==> src/rtl/led_channel_driver.sv <==
// N-channel LED driver: each channel runs OFF / ON / BLINK / PULSE with its own
// half-period, reconfigured at runtime through a valid/ready config port.
module led_channel_driver #(
  parameter int N_CH     = 4,
  parameter int CNT_W    = 32,
  parameter int DEF_HALF = 50_000_000,
  // Derived from N_CH by default; widening it makes out-of-range indices expressible.
  parameter int CH_W     = (N_CH > 1) ? $clog2(N_CH) : 1
) (
  input  logic             clock,
  input  logic             reset,
  input  logic             cfg_valid,
  output logic             cfg_ready,
  input  logic [CH_W-1:0]  cfg_chan,
  input  logic [1:0]       cfg_mode,
  input  logic [CNT_W-1:0] cfg_half,
  input  logic [N_CH-1:0]  trig,
  output logic [N_CH-1:0]  led
);

  // Handshake: a request transfers on a clock edge where cfg_valid and cfg_ready
  // are both 1; cfg_ready is registered and stays 1 from the first edge after reset.
  typedef enum logic [1:0] {
    MODE_OFF   = 2'd0,
    MODE_ON    = 2'd1,
    MODE_BLINK = 2'd2,
    MODE_PULSE = 2'd3
  } mode_t;

  mode_t            mode_q  [N_CH];
  mode_t            mode_d  [N_CH];
  logic [CNT_W-1:0] half_q  [N_CH];
  logic [CNT_W-1:0] half_d  [N_CH];
  logic [CNT_W-1:0] count_q [N_CH];
  logic [CNT_W-1:0] count_d [N_CH];
  logic [N_CH-1:0]  led_q, led_d;
  logic             cfg_ready_q, cfg_ready_d;
  logic             cfg_fire;
  logic [CNT_W-1:0] cfg_half_clamped;

  always_comb begin
    cfg_fire         = cfg_valid & cfg_ready_q;
    cfg_half_clamped = (cfg_half == '0) ? CNT_W'(1) : cfg_half;
    cfg_ready_d      = 1'b1;
    led_d            = led_q;
    for (int i = 0; i < N_CH; i++) begin
      mode_d[i]  = mode_q[i];
      half_d[i]  = half_q[i];
      count_d[i] = count_q[i];
      unique case (mode_q[i])
        MODE_OFF: begin
          led_d[i]   = 1'b0;
          count_d[i] = '0;
        end
        MODE_ON: begin
          led_d[i]   = 1'b1;
          count_d[i] = '0;
        end
        MODE_BLINK: begin
          if (count_q[i] == half_q[i] - CNT_W'(1)) begin
            led_d[i]   = ~led_q[i];
            count_d[i] = '0;
          end else begin
            count_d[i] = count_q[i] + CNT_W'(1);
          end
        end
        MODE_PULSE: begin
          // A trigger restarts the window even when the LED is already lit.
          if (trig[i]) begin
            led_d[i]   = 1'b1;
            count_d[i] = '0;
          end else if (led_q[i]) begin
            if (count_q[i] == half_q[i] - CNT_W'(1)) begin
              led_d[i]   = 1'b0;
              count_d[i] = '0;
            end else begin
              count_d[i] = count_q[i] + CNT_W'(1);
            end
          end else begin
            count_d[i] = '0;
          end
        end
        default: ;
      endcase
      // An accepted request overrides this channel's own toggle or trigger.
      if (cfg_fire && (int'(cfg_chan) == i)) begin
        mode_d[i]  = mode_t'(cfg_mode);
        half_d[i]  = cfg_half_clamped;
        count_d[i] = '0;
        led_d[i]   = (cfg_mode == MODE_ON);
      end
    end
  end

  always_ff @(posedge clock) begin
    if (reset) begin
      cfg_ready_q <= 1'b0;
      led_q       <= '0;
      for (int i = 0; i < N_CH; i++) begin
        mode_q[i]  <= (i == 0) ? MODE_BLINK : MODE_OFF;
        half_q[i]  <= CNT_W'(DEF_HALF);
        count_q[i] <= '0;
      end
    end else begin
      cfg_ready_q <= cfg_ready_d;
      led_q       <= led_d;
      for (int i = 0; i < N_CH; i++) begin
        mode_q[i]  <= mode_d[i];
        half_q[i]  <= half_d[i];
        count_q[i] <= count_d[i];
      end
    end
  end

  assign cfg_ready = cfg_ready_q;
  assign led       = led_q;

endmodule
==> config.mk <==
export PLATFORM = ihp-sg13g2
export DESIGN_NAME = led_channel_driver
export DESIGN_NICKNAME = d
export VERILOG_FILES = /design/src/rtl/led_channel_driver.sv
export SDC_FILE = /design/constraint.sdc
export NUM_CORES = 1
export LEC_CHECK = 0
export ABC_AREA = 1
export ABC_CLOCK_PERIOD_IN_PS = 5150
export BUFFER_PORTS_ARGS = -buffer_cell sg13g2_buf_2
export CORE_ASPECT_RATIO = 1.2
export CORE_MARGIN = 35
export CORE_UTILIZATION = 47
export DETAILED_ROUTE_END_ITERATION = 10
export RECOVER_POWER = 25
export SYNTH_ARGS = -nofsm -noshare
export SYNTH_HDL_FRONTEND = slang
export SYNTH_SLANG_ARGS = --single-unit
==> constraint.sdc <==
create_clock -name clock -period 5.15 [get_ports clock]
set_clock_uncertainty 0.2 [all_clocks]
set_input_delay 1.545 -clock clock [delete_from_list [all_inputs] [get_ports clock]]
set_output_delay 1.545 -clock clock [all_outputs]
set_load 0.05 [all_outputs]
After elaboration in Yosys (flattened, before gate mapping)
Memory sizes are Yosys's and may differ from the RTL's.
Cells that the tools add are included.
- flip-flop bits (word level): 5
- RAM bits: 264
- bits of input ports: 43
- output and inout port bits: 5
- logic and storage cells: 139
- memories: 3
- add/sub/neg operators: 8
- equality and inequality tests: 24
- mux-type cells: 68
- bitwise logic cells: 17
- reductions and logical operators: 14
- memory list (memory ; words ; bits a word ; read ports ; clocked after Yosys merged registers in ; wr ports ; line ; source):
    count_q ; 4 ; 32 ; 4 ; 0 ; 4 ; 34 ; logic [CNT_W-1:0] count_q [N_CH];
    half_q ; 4 ; 32 ; 4 ; 0 ; 4 ; 32 ; logic [CNT_W-1:0] half_q [N_CH];
    mode_q ; 4 ; 2 ; 4 ; 0 ; 4 ; 30 ; mode_t mode_q [N_CH];
- operators by type and width (cell ; number):
    two-way mux 32 bit ; 29
    case mux 32 bit (3 select lines) ; 4
    adder 32 x 1 -> 32 bit, second input constant ; 4
    == test 32 bit ; 4
    subtractor 32 x 1 -> 32 bit, second input constant ; 4
    zero test 32 bit ; 1
    two-way mux 1 bit ; 23
    == test 2 bit, second input constant ; 10
    two-way mux 2 bit ; 8
    case mux 1 bit (4 select lines) ; 4
    == test 2 x 1 -> 1 bit, second input constant ; 6
    != test 3 bit, second input constant ; 4
    bitwise OR 1 bit ; 12
    zero test 2 bit ; 5
    OR reduction 2 bit ; 4
    logical AND 1 bit ; 4
    NOT 1 bit ; 4
    AND 1 bit ; 1

Longest topological paths before layout
Gate-level depths: netlist of run 1.
An unclocked memory read counts as a cell.
- depth after elaboration: 9
- mapped depth: 44
- depth with buffers taken out: 42

Least setup slack after synthesis of run 1
OpenSTA, ideal clock, no wires.
- path kind: register to register
- from: memory count_q[2][0]
- to: memory count_q[2][31]
- setup time: 0.119 ns
- arrival time: 2.827 ns
- required time: 4.831 ns
- slack: 2.003 ns
- cell stages (with the launch flop): 45
- buffers on the path: 2
- clock period less this slack: 3.147 ns
- cell sequence: dfrbpq_1 -> buf_16 -> nand2_2 -> nor2_2 -> inv_2 -> nor2_2 -> inv_2 -> nor2_2 -> inv_2 -> nor2_2 -> inv_2 -> nor2_2 -> inv_2 -> nor2_2 -> inv_2 -> nor2_2 -> inv_2 -> nor2_2 -> [9 not listed] -> nor2_2 -> nand2_2 -> nor2_2 -> nand2_2 -> nor2_2 -> nand2_2 -> nor2_2 -> nand2_2 -> nor2_2 -> nand2_2 -> nor2_2 -> nand2_2 -> nor2_2 -> nand2_2 -> nor2_2 -> nand2_2 -> xor2_1 -> nor2_2
- RTL lines (element ; line):
    from (decl) ; 34

==> out/results.txt, run 1 <==
starting DRC count in detailed routing -> 530
Area Overhead vs Synth -> 12.9%
Detailed Route WL -> 51.1 mm
Die ar. -> 0.101 mm2
largest net degree at the start of global routing -> 9
DR vias/cell -> 5.27
CTS H-tree lvls -> 3
setup_tns -> 0 ps
root buf cell -> buf_8
xor/xnor share of the synthesized area -> 4.61%
Pint -> 4160 uW
Final setup viols -> 0
Setup Buffers After CTS -> 0
WS Path Type -> register to register
post-DP HPWL -> 41.2 mm
Post-Synthesis Cells -> 2135
Final period util -> 81.6%
Peak VDD IR -> 5.31 mV
CTS tree -> done
initial antenna violation count -> 0
Compound-Gate Fraction of Synth Area -> 8.49%
fillers -> 3516
Post-Synthesis Cell Area -> 0.0290 mm2
top cell type by total area after synthesis -> dfrbpq_1
outcome -> finished, final reports clean
max-fanout violation count -> 0
commonest cells after routing, fill and taps aside -> nand2_1 (426), inv_1 (284), dfrbpq_1 (269), tiehi (269), nor2_1 (198)
WL per Instance -> 20.8 um
post-synthesis simple-gate area fraction -> 31.2%
#FFs+latches synth -> 269
gr usage total -> 6.57%
Sw Pwr -> 806 uW
GRT overflow -> 0
cts bufs inserted -> 43
Hold WC Path Type -> register to register
Final Max Slew Viols -> 0
Syn Area/Cell -> 13.6 um2
Final Hold Violating Endpoints -> 0
global placement routability congestion -> 0.491
first-pass GRT wire length -> 80.5 mm
Max-cap violations -> 0
clock buffer depth -> 3
worst-margin pin slew -> 430 ps
# hold bufs at CTS -> 0
fraction of layout instances using a drive strength above 1 -> 9.75%
crit path max fanout -> 8
multiplexer share of the synthesized area -> 0%
die width -> 297 um
Worst setup EP type -> register
Ant. Diodes -> 0
CTS resizes -> 0
Tapcell Cnt -> 0
cells along the critical path -> nor2_2, nand4_1, nor3_2, nand4_1, nor3_2, nand4_1, nor3_2, nand4_1, nor3_1, nand4_1, nor3_2, nand3_1, nor2_1, nand2_1, nand2_1, nand2b_1, nand2_1, nor2_1, nand2_2, nand4_1, buf_1, buf_1, buf_1, nor3_1
number of global-route vias before repair -> 12686
unrepaired setup endpoints after global routing -> no
Critical Path Start Type -> register
Sw Share -> 16.2%
Critical path buffers and inverters -> 3
Final min period -> 4200 ps
Initial DRT Pass Iterations -> 4
Vias -> 12932
port buffer count -> 47
Non-Filler Instances -> 2452
DR DRC count -> 0
Crit path largest cell delay -> 340 ps
commonest non-fill, non-tap cell in the layout -> nand2_1
Area contributors post-synth -> dfrbpq_1 (45%), nand2_1 (11%), inv_1 (5.3%)
Static Leak -> 1.89 uW
crit-path leading delay family -> simple AND/OR/NAND/NOR gates
Worst EP required -> 5110 ps
Placed Cells -> 2402
Die H -> 342 um
core region area -> 0.0608 mm2
Slowest cell on crit path -> nand4_1
Clock transition at path regs -> 30 ps
post-synth top area share -> 45.5%
# rows -> 71
Power Dens Cells -> 152 mW/mm2
Final nets -> 2490
Worst path most repeated cell -> nand4_1
largest family of logic cells by synthesized area -> simple AND/OR/NAND/NOR gates
post-route ant nets -> 0
clock network power share -> 38.2%
Rel. slew slack -> 82.8%
Warnings, synthesis -> 1
io pins -> 48
sequential element share of the synthesized area -> 45.5%
worst skew pair latency -> 310 ps
Reg power frac -> 57.2%
Max Fclk -> 238 MHz
CP Data Arrival Time -> 4170 ps
Clock Sinks -> 269
unique cell type count in the Yosys netlist -> 31
Comb pwr share -> 4.6%
initial core utilization -> 47.7%
-- worst paths after layout --
kind                              endpoint  slack [ps]                      start  depth (start not counted)
setup / recovery  count_q[3][5]$_SDFF_PP0_         950  half_q[3][0]$_SDFFE_PP0P_                         24
hold / removal    count_q[0][0]$_SDFF_PP0_          80   count_q[0][0]$_SDFF_PP0_                          1
setup reg to reg  count_q[3][5]$_SDFF_PP0_         950  half_q[3][0]$_SDFFE_PP0P_                         24
hold reg to reg   count_q[0][0]$_SDFF_PP0_          80   count_q[0][0]$_SDFF_PP0_                          1
-- cell families (layout without fill, tap and decap cells) --
family	after synthesis	count (layout)
AO/OA/AOI/OAI	267	267
flip-flops	269	269
XOR/XNOR	92	92
AND/OR/NAND/NOR	1073	1073
buffers and inverters	433	482
other	1	269
-- through the flow --
stage	setup slack (ps)	total power (uW)	instance area [um2]	util (%)	hold WS, ps
after floorplan	2000	3030	30900	-	55.8
after CTS	965	5000	32700	53.9	84.7
after global routing	480	5110	32700	53.8	98.2
after detailed placement	978	3090	30700	50.5	77.2
after global placement	1130	3090	30700	50.5	77.7
final	946	4970	32700	53.8	78.8
-- power groups by stage --
| stage | clock network (uW) | registers (uW) | logic (uW) |
|---|---|---|---|
| 4_1_cts | 1930 | 2850 | 226 |
| 3_5_place_dp | 0 | 2870 | 225 |
| 2_1_floorplan | 0 | 2870 | 169 |
| 5_1_grt | 2000 | 2850 | 259 |
| 6_report | 1900 | 2850 | 227 |
| 3_3_place_gp | 0 | 2870 | 221 |
-- final cells by class --
| cell class | instances | area [um2] | area share [%] |
|---|---|---|---|
| timing repair buffer | 122 | 960 | 2.93 |
| clock buffer | 50 | 2050 | 6.26 |
| multi-input combinational | 1432 | 12900 | 39.3 |
| inverter | 310 | 1740 | 5.32 |
| tie | 269 | 1950 | 5.96 |
| sequential | 269 | 13200 | 40.3 |
-- cells in the mapped netlist --
library cell / number
nand2b_1: 6
and2_2: 1
nand3_1: 122
nor2_1: 198
inv_2: 25
nor3_2: 24
buf_8: 8
buf_2: 15
tiehi: 1
inv_1: 283
buf_4: 16
a21o_1: 3
buf_16: 1
nor2b_2: 8
xnor2_1: 77
nor2b_1: 12
dfrbpq_1: 269
and2_1: 4
o21ai_1: 127
nand3b_1: 4
a21oi_1: 121
nor4_1: 6
nand2_1: 426
nand2_2: 31
xor2_1: 15
nor3_1: 140
inv_4: 2
buf_1: 83
a22oi_1: 16
nor2_2: 58
nand4_1: 33
-- registers in the layout, summed over array words and instances (netlist names) --
register   flops
half_q       128
count_q      128
mode_q         8
led            4
cfg_ready      1
-- routing by layer --
metal / vias up / routed length [um] / track usage (%)
Metal5: - / 0 / 0
Metal1: 7316 / - / -
Metal3: 201 / 20300 / 9.71
Metal2: 5415 / 29200 / 17.2
Metal4: 0 / 1630 / 0.137
(Power assumes the default switching activity.)
==> run 2, diff against run 1 <==
--- a/config.mk
+++ b/config.mk
@@ -6,12 +6,13 @@
 export NUM_CORES = 1
 export LEC_CHECK = 0
 export ABC_AREA = 1
-export ABC_CLOCK_PERIOD_IN_PS = 5150
+export ABC_CLOCK_PERIOD_IN_PS = 3500
 export BUFFER_PORTS_ARGS = -buffer_cell sg13g2_buf_2
 export CORE_ASPECT_RATIO = 1.2
 export CORE_MARGIN = 35
 export CORE_UTILIZATION = 47
 export DETAILED_ROUTE_END_ITERATION = 10
+export PLACE_DENSITY = 0.67
 export RECOVER_POWER = 25
 export SYNTH_ARGS = -nofsm -noshare
 export SYNTH_HDL_FRONTEND = slang
==> constraint.sdc (replaced) <==
create_clock -name clock -period 3.5 [get_ports clock]
set_clock_uncertainty 0.2 [all_clocks]
set_input_delay 1.05 -clock clock [delete_from_list [all_inputs] [get_ports clock]]
set_output_delay 1.05 -clock clock [all_outputs]
set_load 0.05 [all_outputs]
==> run 2 against run 1 <==
  * The run now ends with setup timing unresolved
  * Worst hold slack got worse by 7.5 ps
  * Die area did not move
  * First-iteration DRC count rose by 29%
  * Flip-flop and latch count did not move
  * Non-clock buffer count rose by 210
  * Largest power group unchanged
==> out/results.txt, run 2 (synthesis gave the netlist of run 1 again) <==
Slowest cell on crit path -> dfrbpq_2
# hold bufs at CTS -> 0
worst-margin pin slew -> 336 ps
starting DRC count in detailed routing -> 682
Peak VDD IR -> 5.09 mV
CTS H-tree lvls -> 3
DR DRC count -> 0
Final setup viols -> 4
clock buffer depth -> 3
io pins -> 48
root buf cell -> buf_8
Initial DRT Pass Iterations -> 5
Hold WC Path Type -> register to register
CP Data Arrival Time -> 3510 ps
Final period util -> 101%
Worst setup EP type -> register
initial core utilization -> 47.7%
GRT overflow -> 0
gr usage total -> 6.59%
Rel. slew slack -> 86.6%
Crit path largest cell delay -> 200 ps
core region area -> 0.0608 mm2
cts bufs inserted -> 43
largest net degree at the start of global routing -> 9
Vias -> 13977
Final min period -> 3520 ps
Power Dens Cells -> 204 mW/mm2
Clock transition at path regs -> 30 ps
WL per Instance -> 20.8 um
DR vias/cell -> 5.25
first-pass GRT wire length -> 81.6 mm
Non-Filler Instances -> 2662
post-DP HPWL -> 41.3 mm
Worst EP required -> 3490 ps
Metal4 wire len -> 1.90 mm
Max Fclk -> 284 MHz
outcome -> finished with violations
global placement routability congestion -> 0.505
commonest cells after routing, fill and taps aside -> nand2_1 (382), inv_1 (272), tiehi (269)
die width -> 297 um
Final Hold Violating Endpoints -> 0
Metal2 wire length -> 32.5 mm
CTS tree -> done
max-fanout violation count -> 0
Ant. Diodes -> 0
Max-cap violations -> 0
Static Leak -> 1.72 uW
commonest non-fill, non-tap cell in the layout -> nand2_1
Worst path most repeated cell -> nor2_2
Die H -> 342 um
Final Max Slew Viols -> 0
Final nets -> 2700
Die ar. -> 0.101 mm2
Final Util -> 59.5%
port buffer count -> 47
Detailed Route WL -> 55.5 mm
number of global-route vias before repair -> 13084
Clock Sinks -> 269
biggest regs -> count_q (128), half_q (128), mode_q (8)
overall power -> 7380 uW
Metal3 Wirelength -> 21.1 mm
fraction of layout instances using a drive strength above 1 -> 18.6%
WS Path Type -> register to register
worst setup margin -> -17.6 ps
Critical Path Start Type -> register
crit path max fanout -> 4
failing checks -> setup timing
Tapcell Cnt -> 0
worst skew pair latency -> 310 ps
Placed Cells -> 2446
unrepaired setup endpoints after global routing -> yes
post-route ant nets -> 0
initial antenna violation count -> 1
# rows -> 71
Area Overhead vs Synth -> 24.8%
[run 2: changes by cell type in the layout (fill, tap and decap cells not counted), sizes merged]
cell	delta
buf	+210
[run 2: worst paths after layout]
path / start / endpoint / slack (ps) / depth (start not counted)
min reg2reg: count_q[0][0]$_SDFF_PP0_ / count_q[0][0]$_SDFF_PP0_ / 70 / 1
max reg2reg: count_q[3][0]$_SDFF_PP0_ / count_q[3][31]$_SDFF_PP0_ / -20 / 40
max: count_q[3][0]$_SDFF_PP0_ / count_q[3][31]$_SDFF_PP0_ / -20 / 40
min: count_q[0][0]$_SDFF_PP0_ / count_q[0][0]$_SDFF_PP0_ / 70 / 1
[run 2: repair_timing]
action,in CTS,in global routing
setup buffers,0,169
resized for setup,0,276
endpoints found under the setup margin,0,126
[run 2: final cells by class]
cell class	count	area (um2)
fill	3324	24600
multi-input combinational	1432	13900
sequential	269	13200
timing repair buffer	332	3270
clock buffer	50	2050
tie	269	1950
inverter	310	1760
[run 2: worst max-delay path: cells and delay by family, from the launching register on]
| family | cells | cell delay, ps |
|---|---|---|
| simple gates | 30 | 2510 |
| buf+inv | 9 | 390 |
| flops | 1 | 200 |
| xor+xnor | 1 | 100 |
[run 2: metrics by stage]
| step | area (um2) | TNS, ps | hold WS (ps) | worst slack [ps] |
|---|---|---|---|---|
| 2_1_floorplan | 30900 | 0 | 55.8 | 353 |
| 3_3_place_gp | 31100 | 0 | 74.7 | 155 |
| 3_5_place_dp | 31100 | 0 | 82.3 | 60.7 |
| 4_1_cts | 33200 | 0 | 90.0 | 27.5 |
| 5_1_grt | 36200 | -15820 | 77.1 | -314 |
| 6_report | 36200 | -32.6 | 71.3 | -17.6 |
[run 2: report_power, final]
part,switching [uW],internal [uW]
clock,931,1860
combinational,250,141
sequential,28.2,4160
[run 2: metal layers]
metal / vias up / share of wire, % / global-route usage, %
Metal5: - / 0.0018 / 0
Metal4: 2 / 3.4 / 0.154
Metal3: 264 / 38 / 9.48
Metal2: 5969 / 59 / 17.5
Metal1: 7742 / - / -
==> run 3, diff against run 2 <==
--- a/config.mk
+++ b/config.mk
@@ -12,7 +12,7 @@
 export CORE_MARGIN = 35
 export CORE_UTILIZATION = 47
 export DETAILED_ROUTE_END_ITERATION = 10
-export PLACE_DENSITY = 0.67
+export PLACE_DENSITY = 0.64
 export RECOVER_POWER = 25
 export SYNTH_ARGS = -nofsm -noshare
 export SYNTH_HDL_FRONTEND = slang
==> run 3 against run 2 <==
  * The run now ends clean
  * Combinational power fell by 6.4%
  * Final cell count increased by 0.79%
  * Register-to-register slack gained 60 ps
  * Wire length is 0.24% higher
  * Sequential share of layout area up 0.81 points
  * Die area did not move
==> out/results.txt, run 3 (synthesis gave the netlist of run 1 again) <==
crit path max fanout -> 5
Final period util -> 98.7%
Ant. Diodes -> 0
hold path cells -> 1
Register Area -> 0.0132 mm2
Final min period -> 3460 ps
cts bufs inserted -> 43
WS Path Type -> register to register
gr usage total -> 6.73%
worst skew pair latency -> 310 ps
CP Data Arrival Time -> 3450 ps
Worst Hold Path EP -> count_q[1][0]$_SDFF_PP0_
reg-to-reg critical path endpoint -> count_q[2][31]$_SDFF_PP0_
worst setup margin -> 44.4 ps
Placed Cells -> 2451
Critical path buffers and inverters -> 10
post-DP HPWL -> 41.5 mm
Initial DRT Pass Iterations -> 4
Slowest cell on crit path -> dfrbpq_2
number of global-route vias before repair -> 12996
initial core utilization -> 47.7%
core region area -> 0.0608 mm2
max-fanout violation count -> 0
Worst EP required -> 3490 ps
Tapcell Cnt -> 0
Final nets -> 2721
Finished Cell Area -> 0.0354 mm2
Worst setup EP type -> register
largest net degree at the start of global routing -> 9
Crit path largest cell delay -> 200 ps
root buf cell -> buf_8
Static Leak -> 1.74 uW
DR DRC count -> 0
worst-margin pin slew -> 309 ps
Final setup viols -> 0
Clock transition at path regs -> 30 ps
Clock Sinks -> 269
global placement routability congestion -> 0.497
Power Dens Cells -> 208 mW/mm2
outcome -> finished, final reports clean
Worst path most repeated cell -> nor2_2
fraction of layout instances using a drive strength above 1 -> 14.7%
crit-path leading delay family -> simple AND/OR/NAND/NOR gates
Placed Area -> 0.0312 mm2
dpl ws -> 66.2 ps
starting DRC count in detailed routing -> 674
initial antenna violation count -> 2
Hold WC Path Type -> register to register
fillers -> 3439
commonest cells after routing, fill and taps aside -> nand2_1 (405), buf_1 (276), inv_1 (273)
hold path startpoint -> count_q[1][0]$_SDFF_PP0_
Critical Path Start Type -> register
Final Hold Violating Endpoints -> 0
biggest regs -> count_q (128), half_q (128), mode_q (8)
commonest non-fill, non-tap cell in the layout -> nand2_1
io pins -> 48
Die H -> 342 um
clock buffer depth -> 3
DR vias/cell -> 5.21
Die ar. -> 0.101 mm2
Non-Filler Instances -> 2683
post-route ant nets -> 0
CTS tree -> done
CTS H-tree lvls -> 3
reg2reg setup slack -> 40 ps
GRT overflow -> 0
# rows -> 71
Max-cap violations -> 0
Vias -> 13978
worst r2r src -> count_q[2][0]$_SDFF_PP0_
Multi-input gate area -> 0.0134 mm2
Area Overhead vs Synth -> 22.1%
Final Max Slew Viols -> 0
die width -> 297 um
WL per Instance -> 20.7 um
Max Fclk -> 289 MHz
cell count of the worst reg-to-reg path -> 42
# hold bufs at CTS -> 0
first-pass GRT wire length -> 82.9 mm
port buffer count -> 47
Detailed Route WL -> 55.6 mm
Peak VDD IR -> 8.11 mV
Rel. slew slack -> 87.7%
unrepaired setup endpoints after global routing -> yes
run 3: cell types whose count changed in the layout (fill, tap and decap cells not counted), sizes merged:
cell,previous run,this run
buf,382,403
run 3: metal layers:
metal / wire length (um) / GRT usage (%)
Metal5: 0 / 0
Metal4: 1820 / 0
Metal3: 22400 / 10.4
Metal2: 31400 / 17.2
run 3: timing repair:
| action | 4_1_cts | 5_1_grt |
|---|---|---|
| hold endpoints to repair | 0 | 0 |
| endpoints found under the setup margin | 0 | 130 |
| setup buffers | 0 | 183 |
| resized for setup | 0 | 157 |
run 3: metrics by stage:
step                utilization [%]  hold WS, ps  power [uW]  setup TNS (ps)
floorplan                         -         55.8        4460               0
global placement               51.2         78.6        4560               0
detailed placement             51.2         81.8        4560               0
CTS                            54.6         90.3        7360               0
global route                   58.2         65.6        7560           -6470
finish                         58.2         63.0        7360               0
run 3: worst max path at each step:
stage	slack, ps	from	cells after the start	end
after global routing	-220	count_q[2][0]$_SDFF_PP0_	42	count_q[2][31]$_SDFF_PP0_
final	40	count_q[2][0]$_SDFF_PP0_	42	count_q[2][31]$_SDFF_PP0_
after floorplan	350	count_q[2][0]$_SDFF_PP0_	44	count_q[2][31]$_SDFF_PP0_
after global placement	150	count_q[0][1]$_SDFF_PP0_	35	count_q[0][31]$_SDFF_PP0_
after detailed placement	70	count_q[0][1]$_SDFF_PP0_	35	count_q[0][31]$_SDFF_PP0_
after CTS	40	count_q[2][0]$_SDFF_PP0_	42	count_q[2][31]$_SDFF_PP0_
run 3: layout make-up:
type                       count  area share, %
inverter                     310           4.98
sequential                   269           37.3
multi-input combinational   1432           37.9
clock buffer                  50           5.80
tie                          269           5.52
timing repair buffer         353           8.51
run 3: where the power goes:
group | switching (uW) | total, uW | internal, uW
Clock | 940 | 2800 | 1860
Sequential | 27.1 | 4190 | 4160
Combinational | 242 | 366 | 123
Total | 1210 | 7360 | 6150
